$ cat src/rtl/multdiv_pkg.sv
// Shared state and opcode encodings for the iterative multiply/divide unit.
package multdiv_pkg;

    typedef enum logic [1:0] {IDLE, CALC, FIX, DONE} multdiv_state_t;
    typedef enum logic {OP_MUL, OP_DIV} multdiv_op_t;

endpackage

$ cat src/rtl/muldiv_step.sv
// One combinational iteration: shift-add multiply or restoring shift-subtract divide on a {hi,lo} pair.
module muldiv_step
    import multdiv_pkg::*;
#(
    parameter int WIDTH = 32
) (
    input  multdiv_op_t      op,
    input  logic [WIDTH-1:0] part_hi,
    input  logic [WIDTH-1:0] part_lo,
    input  logic [WIDTH-1:0] operand,
    output logic [WIDTH-1:0] next_hi,
    output logic [WIDTH-1:0] next_lo
);

    logic [WIDTH:0] mul_sum;
    logic [WIDTH:0] div_shift;
    logic [WIDTH:0] div_diff;
    logic           div_ge;
    logic           unused_diff_msb;

    always_comb begin
        mul_sum   = {1'b0, part_hi} + (part_lo[0] ? {1'b0, operand} : '0);
        div_shift = {part_hi, part_lo[WIDTH-1]};
        div_diff  = div_shift - {1'b0, operand};
        div_ge    = (div_shift >= {1'b0, operand});

        if (op == OP_MUL) begin
            // The adder carry becomes the new top bit as the pair shifts right.
            next_hi = mul_sum[WIDTH:1];
            next_lo = {mul_sum[0], part_lo[WIDTH-1:1]};
        end else begin
            next_hi = div_ge ? div_diff[WIDTH-1:0] : div_shift[WIDTH-1:0];
            next_lo = {part_lo[WIDTH-2:0], div_ge};
        end
    end

    // The remainder always stays below the divisor, so the difference never needs its top bit.
    assign unused_diff_msb = div_diff[WIDTH];

endmodule

$ cat src/rtl/mult_div_unit.sv
// Iterative multiply/divide with HI/LO result registers and start/busy/done handshake; WIDTH+2 cycle latency.
// Define MULTDIV_SIGNED_EN to honour sgn (magnitude capture plus sign correction in FIX).
module mult_div_unit
    import multdiv_pkg::*;
#(
    parameter int WIDTH = 32
) (
    input  logic             clock,
    input  logic             reset,
    input  logic             start,
    input  logic             op,
    input  logic             sgn,
    input  logic [WIDTH-1:0] a,
    input  logic [WIDTH-1:0] b,
    output logic             busy,
    output logic             done,
    output logic             div_zero,
    output logic [WIDTH-1:0] hi,
    output logic [WIDTH-1:0] lo
);

    localparam int CNT_W = $clog2(WIDTH + 1);

    multdiv_state_t   state, state_nxt;
    multdiv_op_t      op_q;
    logic [CNT_W-1:0] cnt;
    logic [WIDTH-1:0] w_hi, w_lo, w_opd;
    logic [WIDTH-1:0] step_hi, step_lo;
    logic [WIDTH-1:0] mag_a, mag_b;
    logic [WIDTH-1:0] fix_hi, fix_lo;
    logic             accept, zero_div;

    assign accept   = start && ((state == IDLE) || (state == DONE));
    assign zero_div = accept && op && (b == '0);
    assign busy     = (state == CALC) || (state == FIX);
    assign done     = (state == DONE);

`ifdef MULTDIV_SIGNED_EN
    logic neg_a, neg_b;
    logic neg_q, neg_rem_q;
    logic [2*WIDTH-1:0] fix_prod;

    assign neg_a = sgn & a[WIDTH-1];
    assign neg_b = sgn & b[WIDTH-1];
    assign mag_a = neg_a ? -a : a;
    assign mag_b = neg_b ? -b : b;

    always_ff @(posedge clock or posedge reset) begin
        if (reset) begin
            neg_q     <= 1'b0;
            neg_rem_q <= 1'b0;
        end else if (accept && !zero_div) begin
            neg_q     <= neg_a ^ neg_b;
            neg_rem_q <= neg_a;
        end
    end

    // The product is negated as one 2W value so the borrow crosses from lo into hi.
    always_comb begin
        fix_prod = {w_hi, w_lo};
        fix_hi   = w_hi;
        fix_lo   = w_lo;
        if (op_q == OP_MUL) begin
            if (neg_q) begin
                fix_prod = -{w_hi, w_lo};
            end
            fix_hi = fix_prod[2*WIDTH-1:WIDTH];
            fix_lo = fix_prod[WIDTH-1:0];
        end else begin
            fix_lo = neg_q ? -w_lo : w_lo;
            fix_hi = neg_rem_q ? -w_hi : w_hi;
        end
    end
`else
    logic unused_sgn;

    assign unused_sgn = sgn;
    assign mag_a      = a;
    assign mag_b      = b;
    assign fix_hi     = w_hi;
    assign fix_lo     = w_lo;
`endif

    muldiv_step #(.WIDTH(WIDTH)) u_step (
        .op      (op_q),
        .part_hi (w_hi),
        .part_lo (w_lo),
        .operand (w_opd),
        .next_hi (step_hi),
        .next_lo (step_lo)
    );

    always_ff @(posedge clock or posedge reset) begin
        if (reset) begin
            state <= IDLE;
        end else begin
            state <= state_nxt;
        end
    end

    always_comb begin
        state_nxt = state;
        case (state)
            IDLE, DONE: begin
                if (accept) begin
                    state_nxt = zero_div ? DONE : CALC;
                end else begin
                    state_nxt = IDLE;
                end
            end
            CALC: begin
                if (cnt == CNT_W'(1)) begin
                    state_nxt = FIX;
                end
            end
            FIX:     state_nxt = DONE;
            default: state_nxt = IDLE;
        endcase
    end

    // Working registers: both ops start from {0, a} with b as the per-step operand.
    always_ff @(posedge clock or posedge reset) begin
        if (reset) begin
            op_q  <= OP_MUL;
            cnt   <= '0;
            w_hi  <= '0;
            w_lo  <= '0;
            w_opd <= '0;
        end else if (accept && !zero_div) begin
            op_q  <= op ? OP_DIV : OP_MUL;
            cnt   <= CNT_W'(WIDTH);
            w_hi  <= '0;
            w_lo  <= mag_a;
            w_opd <= mag_b;
        end else if (state == CALC) begin
            w_hi <= step_hi;
            w_lo <= step_lo;
            cnt  <= cnt - 1'b1;
        end
    end

    always_ff @(posedge clock or posedge reset) begin
        if (reset) begin
            hi       <= '0;
            lo       <= '0;
            div_zero <= 1'b0;
        end else if (zero_div) begin
            hi       <= a;
            lo       <= '1;
            div_zero <= 1'b1;
        end else if (state == FIX) begin
            hi       <= fix_hi;
            lo       <= fix_lo;
            div_zero <= 1'b0;
        end
    end

endmodule

$ cat config.mk
export PLATFORM = asap7
export DESIGN_NAME = mult_div_unit
export DESIGN_NICKNAME = d
export VERILOG_FILES = /design/src/rtl/multdiv_pkg.sv /design/src/rtl/muldiv_step.sv /design/src/rtl/mult_div_unit.sv
export SDC_FILE = /design/constraint.sdc
export NUM_CORES = 1
export LEC_CHECK = 0
export BUFFER_PORTS_ARGS = -buffer_cell BUFx2_ASAP7_75t_R
export CORE_UTILIZATION = 50
export CORNER = BC
export DETAILED_ROUTE_END_ITERATION = 10
export PLACE_DENSITY = 0.79
export SETUP_SLACK_MARGIN = 10.0
export SKIP_CTS_REPAIR_TIMING = 1
export SLEW_MARGIN = 20
export SYNTH_ARGS = -nofsm -noshare
export SYNTH_HDL_FRONTEND = slang
export SYNTH_SLANG_ARGS = --single-unit
$ cat constraint.sdc
# times in ps, capacitances in fF
create_clock -name clock -period 514 [get_ports clock]
set_input_delay 51.4 -clock clock [delete_from_list [all_inputs] [get_ports clock]]
set_output_delay 51.4 -clock clock [all_outputs]
set_load 1 [all_outputs]
==> results of run 1 <==
## cells by family (layout without fill, tap and decap cells)
logic type	Yosys count	after routing	synth area share, %
xor+xnor	144	144	11.3
other cells	1	170	0.0213
buf+inv	304	382	8.67
compound gates	456	456	26.0
flops	170	170	31.3
simple gates	470	470	20.4
fa+ha+maj	34	34	2.24
## synth_stat cells (8+ instances only)
library cell / n
XNOR2x2: 108
BUFx2: 108
NOR2x1: 50
XOR2x2: 31
OR2x2: 24
BUFx3: 12
AND3x1: 101
DFFASRHQNx1: 170
AND4x1: 10
AO222x2: 9
MAJx2: 32
OA211x2: 60
OR3x1: 34
OA21x2: 69
NAND2x1: 120
AO221x1: 84
AO32x1: 27
OAI21x1: 22
INVx1: 168
OR4x1: 10
AOI21x1: 26
INVx2: 8
AND2x2: 110
OAI22x1: 8
AO21x1: 124
## flip-flops by register name, indices dropped and copies added, names as in the netlist
name,cells
fix_lo,32
hi,32
lo,32
op_q,1
cnt,6
fix_hi,32
div_zero,1
state,2
w_opd,32
## cell usage in the layout, fill, tap and decap left out, types with 9 or more instances in the layout
cell type / count
NAND2x1: 120
BUFx3: 13
AND4x1: 10
AO222x2: 9
AO21x1: 124
BUFx2: 159
OA211x2: 60
TIEHIx1: 170
AND2x2: 110
AND3x1: 101
OR3x1: 34
AOI21x1: 26
DFFASRHQNx1: 170
OR2x2: 24
AO32x1: 27
XNOR2x2: 108
OR4x1: 10
INVx2: 9
BUFx10: 16
XOR2x2: 31
OAI21x1: 22
OA21x2: 69
MAJx2: 32
AO221x1: 84
NOR2x1: 50
INVx1: 166
## power groups by stage
stage	combinational (mW)	sequential (mW)	clock [mW]
after floorplan	3.28	1.02	0
after global placement	3.36	1.21	0
after detailed placement	3.40	1.22	0
after CTS	3.41	1.21	0.431
after global routing	3.56	1.23	0.446
final	3.45	1.21	0.428
## how the worst max path moves through the flow
| stage | from | cells after the start | slack [ps] | to |
|---|---|---|---|---|
| floorplan | fix_lo[0]$_DFFE_PP0P_ | 16 | 97 | fix_hi[27]$_DFFE_PP0P_ |
| global placement | fix_hi[7]$_DFFE_PP0P_ | 12 | 109 | fix_hi[3]$_DFFE_PP0P_ |
| detailed placement | state[0]$_DFFE_PP0P_ | 11 | 106 | fix_hi[28]$_DFFE_PP0P_ |
| CTS | state[0]$_DFFE_PP0P_ | 11 | 99 | fix_hi[28]$_DFFE_PP0P_ |
| global route | state[0]$_DFFE_PP0P_ | 11 | 77 | fix_hi[24]$_DFFE_PP0P_ |
| finish | state[0]$_DFFE_PP0P_ | 11 | 91 | fix_hi[24]$_DFFE_PP0P_ |
## cell type report
type	instances	area (um2)	area share (%)
Clock buffer	21	3.82	1.69
Clock inverter	11	1.47	0.652
Tie cell	170	7.44	3.29
Tap cell	148	4.32	1.91
Inverter	176	7.86	3.48
Multi-Input combinational cell	1104	123	54.6
Sequential cell	170	64.4	28.5
Timing Repair Buffer	174	13.2	5.86
## stage by stage
step	power [mW]	std cells	area (um2)	setup WS, ps	utilization, %
after floorplan	4.29	1748	213	97.3	-
after global placement	4.58	1920	219	109	54.1
after detailed placement	4.62	1920	219	106	54.1
after CTS	5.04	1952	224	99.4	55.4
after global routing	5.24	1974	226	77.2	55.8
final	5.09	1974	226	91.1	55.8
## critical path: cells and delay by family (launching register included)
family	cells	cell delay, ps
buf+inv	3	82
simple gates	6	213
compound gates	2	38
flops	1	52
## per-layer routing
metal	track usage (%)	routed length [um]	vias to the layer above
M7	0	0	-
M6	0	1	0
M5	1.99	91	2
M4	3.21	726	100
M3	24.4	2470	1304
M2	28.2	1690	8788
M1	-	-	5759
==> impl_metrics.py, run 1 <==
metrics = {
    "setup_path": {
        "r2r-end": "fix_hi[24]$_DFFE_PP0P_",
        "path_class": "flop to flop",
        "critical_path.max_stage_delay_ps": 76,
        "reg2reg_from": "state[0]$_DFFE_PP0P_",
        "ff2ff_setup_slack_ps": 91,
        "path_cells": "INVx1, NAND2x1, BUFx3, NAND2x1, OR2x2, OR4x1, NOR3x1, NOR2x1, BUFx6f, OA21x2, AOI211x1",
        "crit_top_cell": "NAND2x1",
        "critical_path_required_ps": 563,
        "r2r.worst_path.cells": 11,
        "crit_fanout": 41,
        "critPathSlowestCell": "NOR2x1",
        "arrival_ps": 472,
        "critPathLaunchType": "flop",
        "endpoint_kind": "flop",
    },
    "timing": {
        "rsz0062_at_grt": "false",
        "setup_viol": 0,
        "final.setup.tns_ps": 0,
        "maxSlewViolCount": 0,
        "tightest_slew_ps": 187,
        "post-route-min-period_ps": 423,
        "hold_ws_ps": 2.66,
        "finalHoldViolations": 0,
        "max_freq_ghz": 2.36,
        "min_period_over_period_pct": 82.3,
        "relSlewSlack_pct": 41.6,
        "finClkSkew_ps": 5.27,
    },
    "clock_network": {
        "cts.sinks": 170,
        "clk_pin_slew_ps": 15,
        "insertion_delay_ps": 66,
        "htreeDepth": 4,
        "cts_root_buf": "BUFx4",
        "cts_buffers": 17,
        "cts_buffer_depth": 2,
        "tritoncts": "done",
    },
    "global_routing": {
        "grt_max_degree": 74,
        "grt_pass1_wl_um": 7630,
        "first_global_vias": 14200,
        "track_usage_pct": 11.9,
        "overflow": 0,
    },
    "place": {
        "gp_congestion": 0.614,
        "post-dp-hpwl_um": 3700,
        "portBuffers": 134,
    },
    "layout": {
        "drive_gt1_share_pct": 37.0,
        "fillers": 2088,
        "syn_to_final_growth_pct": 9.87,
        "antenna_cells": 0,
        "nets": 1884,
    },
    "logic_synthesis": {
        "postSynthCellCount": 1579,
        "async_flop_share_pct": 100,
        "synth_cell_types": 46,
        "ys.flop_type": "DFFASRHQNx1",
        "synthTopCellsByArea": "DFFASRHQNx1, XNOR2x2, AO221x1, AO21x1, NAND2x1",
        "synth_area_leader_cell": "DFFASRHQNx1",
        "yosys_warnings": 1,
        "ys_ff_latch": 170,
        "synth.avg_cell_area_um2": 0.130,
        "yosysSeqAreaShare_pct": 31.3,
        "synth_top_area_share_pct": 31.3,
        "netlist_area_um2": 206,
    },
    "hold_path": {
        "min-delay-start": "a[22]",
        "hold_path.class": "input port to flop",
        "hold_path_end": "fix_lo[22]$_DFFE_PP0P_",
        "hold_depth": 2,
    },
    "power": {
        "pwr_density_cell_nw_per_um2": 22500,
        "clockPowerShare_pct": 8.4,
        "switching_share_pct": 42.7,
        "p_leak_nw": 128,
        "ir_worst_vdd_mv": 6.71,
        "internal-power_mw": 2.92,
        "power_switching_mw": 2.17,
        "share_comb_of_total_power_pct": 67.8,
        "seqPwrFrac_pct": 23.8,
    },
    "floorplan": {
        "die-width_um": 22.3,
        "die_area_um2": 496,
        "dieHeight_um": 22.3,
        "coreArea_um2": 405,
        "io_pins": 136,
        "rows": 74,
        "initial_utilization_pct": 50.8,
    },
    "detailed_routing": {
        "postRouteAntennaNets": 0,
        "vias": 16000,
        "first_iter_violations": 574,
        "wl_per_cell_um": 2.52,
        "drtPass1Iterations": 4,
        "drc": 0,
        "drt-total-wl_um": 4980,
        "vias_per_cell": 8.08,
    },
    "outcome": {
        "status": "finished clean",
    },
    "job": {
        "max_cap_violations": 0,
    },
}
Note: power is estimated with default switching activity, not from simulation.
==> inputs of run 2 (changes only) <==
--- a/config.mk
+++ b/config.mk
@@ -5,11 +5,12 @@
 export SDC_FILE = /design/constraint.sdc
 export NUM_CORES = 1
 export LEC_CHECK = 0
+export ABC_AREA = 1
 export BUFFER_PORTS_ARGS = -buffer_cell BUFx2_ASAP7_75t_R
 export CORE_UTILIZATION = 50
 export CORNER = BC
 export DETAILED_ROUTE_END_ITERATION = 10
-export PLACE_DENSITY = 0.79
+export PLACE_DENSITY = 0.81
 export SETUP_SLACK_MARGIN = 10.0
 export SKIP_CTS_REPAIR_TIMING = 1
 export SLEW_MARGIN = 20
==> constraint.sdc (replaced) <==
# times in ps, capacitances in fF
create_clock -name clock -period 370 [get_ports clock]
set_input_delay 37 -clock clock [delete_from_list [all_inputs] [get_ports clock]]
set_output_delay 37 -clock clock [all_outputs]
set_load 1 [all_outputs]
==> run 2 against run 1 <==
Effect of this change:
- largest cell class unchanged
- synthesized area grew 13%
- core utilization rose by 0.49 points
- first-iteration DRC count is 33% lower
- largest power group unchanged
- worst setup slack worse by 70 ps
- sequential share of layout area shrank 3.6 points
- highest routed layer is now M5
- fmax increased by 21%
- critical endpoint is now fix_lo[27]$_DFFE_PP0P_
==> impl_metrics.py, run 2 <==
metrics = {
    "outcome": {
        "status": "finished clean",
    },
    "clock_network": {
        "insertion_delay_ps": 62,
        "cts_buffer_depth": 2,
        "clk_pin_slew_ps": 12,
        "tritoncts": "done",
        "cts.sinks": 170,
        "cts_buffers": 17,
        "htreeDepth": 4,
        "cts_root_buf": "BUFx8",
    },
    "floorplan": {
        "dieHeight_um": 23.5,
        "die-width_um": 23.5,
        "die_area_um2": 554,
        "rows": 79,
        "coreArea_um2": 458,
        "initial_utilization_pct": 50.6,
        "io_pins": 136,
    },
    "layout": {
        "nets": 2340,
        "drive_gt1_share_pct": 20.3,
        "final_cell_mix": "INVx1, NOR2x1, NAND2x1",
        "layout_commonest_cell": "INVx1",
        "syn_to_final_growth_pct": 11.4,
        "antenna_cells": 0,
    },
    "place": {
        "post-dp-hpwl_um": 4430,
        "portBuffers": 134,
        "gp_congestion": 0.599,
    },
    "logic_synthesis": {
        "synth_cell_types": 40,
        "netlist_area_um2": 232,
        "ys_top_cells_by_count": "INVx1, NOR2x1, NAND2x1, AO21x1, DFFASRHQNx1",
        "synth.avg_cell_area_um2": 0.117,
        "ys_ff_latch": 170,
        "yosys_warnings": 1,
        "synth_area_leader_cell": "DFFASRHQNx1",
        "yosysSeqAreaShare_pct": 27.8,
        "synthTopCellsByArea": "DFFASRHQNx1, NOR2x1, NAND2x1, AO21x1, OAI21x1",
        "synthMostInstantiatedCell": "INVx1",
        "async_flop_share_pct": 100,
        "ys.flop_type": "DFFASRHQNx1",
        "postSynthCellCount": 1973,
        "synth_top_area_share_pct": 27.8,
    },
    "timing": {
        "setup_viol": 0,
        "max_freq_ghz": 2.87,
        "tightest_slew_ps": 260,
        "relSlewSlack_pct": 18.9,
        "hold_ws_ps": 1.10,
        "finalHoldViolations": 0,
        "maxSlewViolCount": 0,
        "finClkSkew_ps": 5.68,
        "final.setup.tns_ps": 0,
        "rsz0062_at_grt": "false",
        "min_period_over_period_pct": 94.2,
        "post-route-min-period_ps": 348,
    },
    "setup_path": {
        "critical_path.max_stage_delay_ps": 47,
        "path_class": "flop to flop",
        "critPathLaunchType": "flop",
        "crit_fanout": 99,
        "arrival_ps": 403,
        "path_cells": "INVx2, AND2x2, NOR2x1, NAND2x1, OR4x1, NOR2x1, NAND2x1, AND3x2, BUFx6f, AO22x1, AO21x1",
        "critical_path_required_ps": 424,
        "critPathSlowestCell": "AO22x1",
        "endpoint_kind": "flop",
    },
    "hold_path": {
        "hold_path.class": "input port to flop",
    },
    "global_routing": {
        "m2_usage_pct": 27.4,
        "overflow": 0,
        "grt_max_degree": 100,
        "grt_use_m3_pct": 26.3,
        "first_global_vias": 16500,
        "grt_pass1_wl_um": 8700,
        "busiest_layer": "M2",
        "m4_usage_pct": 3.14,
        "track_usage_pct": 12.2,
    },
    "power": {
        "ir_worst_vdd_mv": 10.1,
        "pwr_density_cell_nw_per_um2": 31300,
        "p_leak_nw": 138,
    },
    "detailed_routing": {
        "drtPass1Iterations": 4,
        "drc": 0,
        "vias_per_cell": 7.50,
        "drt-total-wl_um": 5710,
        "first_iter_violations": 384,
        "wl_per_cell_um": 2.34,
        "postRouteAntennaNets": 0,
        "vias": 18300,
    },
    "job": {
        "max_cap_violations": 0,
    },
}
[run 2: worst paths after layout]
kind / start / endpoint / slack, ps / depth (start not counted)
worst max-delay path: state[1]$_DFFE_PP0P_ / fix_lo[27]$_DFFE_PP0P_ / 22 / 11
worst min-delay path: a[9] / fix_lo[9]$_DFFE_PP0P_ / 1 / 3
worst min register to register: div_zero$_DFFE_PP0P_ / div_zero$_DFFE_PP0P_ / 40 / 1
max in group asynchronous: reset / w_opd[2]$_DFFE_PP0P_ / 271 / 4
worst max register to register: state[1]$_DFFE_PP0P_ / fix_lo[27]$_DFFE_PP0P_ / 22 / 11
min in group asynchronous: reset / hi[29]$_DFFE_PP0P_ / 6 / 3
[run 2: routing by layer]
layer | wire length, um | vias up
M6 | 0 | 0
M3 | 2940 | 1452
M2 | 1800 | 9926
M4 | 821 | 148
M5 | 152 | 0
M1 | - | 6757
M7 | 0 | -
[run 2: metrics by stage]
step                      instances  total power [mW]  area, um2  util [%]  setup slack [ps]
after floorplan                2142              6.57        239         -              13.2
after global placement         2366              7.11        248      54.0              59.4
after detailed placement       2366              7.18        248      54.0              53.8
after CTS                      2397              8.01        255      55.6              52.7
after global routing           2439              8.33        258      56.3              21.8
final                          2439              8.09        258      56.3              21.5
[run 2: cells by family after synthesis]
logic type / synth area share [%]
compound gates: 28.5
xor+xnor: 5.80
fa+ha+maj: 0.289
buf+inv: 9.98
flops: 27.8
other cells: 0.0189
simple gates: 27.6
[run 2: power by group]
group          total, mW  switching [mW]  internal, mW
Clock              0.813           0.309         0.504
Sequential          1.54           0.399          1.14
Combinational       5.74            3.39          2.35
[run 2: layout make-up]
| cell class | instances | area (um2) |
|---|---|---|
| clock buffer | 24 | 6.44 |
| timing repair buffer | 202 | 15.5 |
| multi-input combinational | 1382 | 144 |
| sequential | 170 | 64.4 |
| tap | 158 | 4.61 |
| clock inverter | 7 | 0.860 |
| fill | 2198 | 200 |
| inverter | 326 | 14.7 |
| tie | 170 | 7.44 |
[run 2: worst max-delay path: cells and delay by family (launching register included)]
family / cells / cell delay, ps
flip-flops: 1 / 46
AND/OR/NAND/NOR: 7 / 122
AO/OA/AOI/OAI: 2 / 64
buffers and inverters: 2 / 57
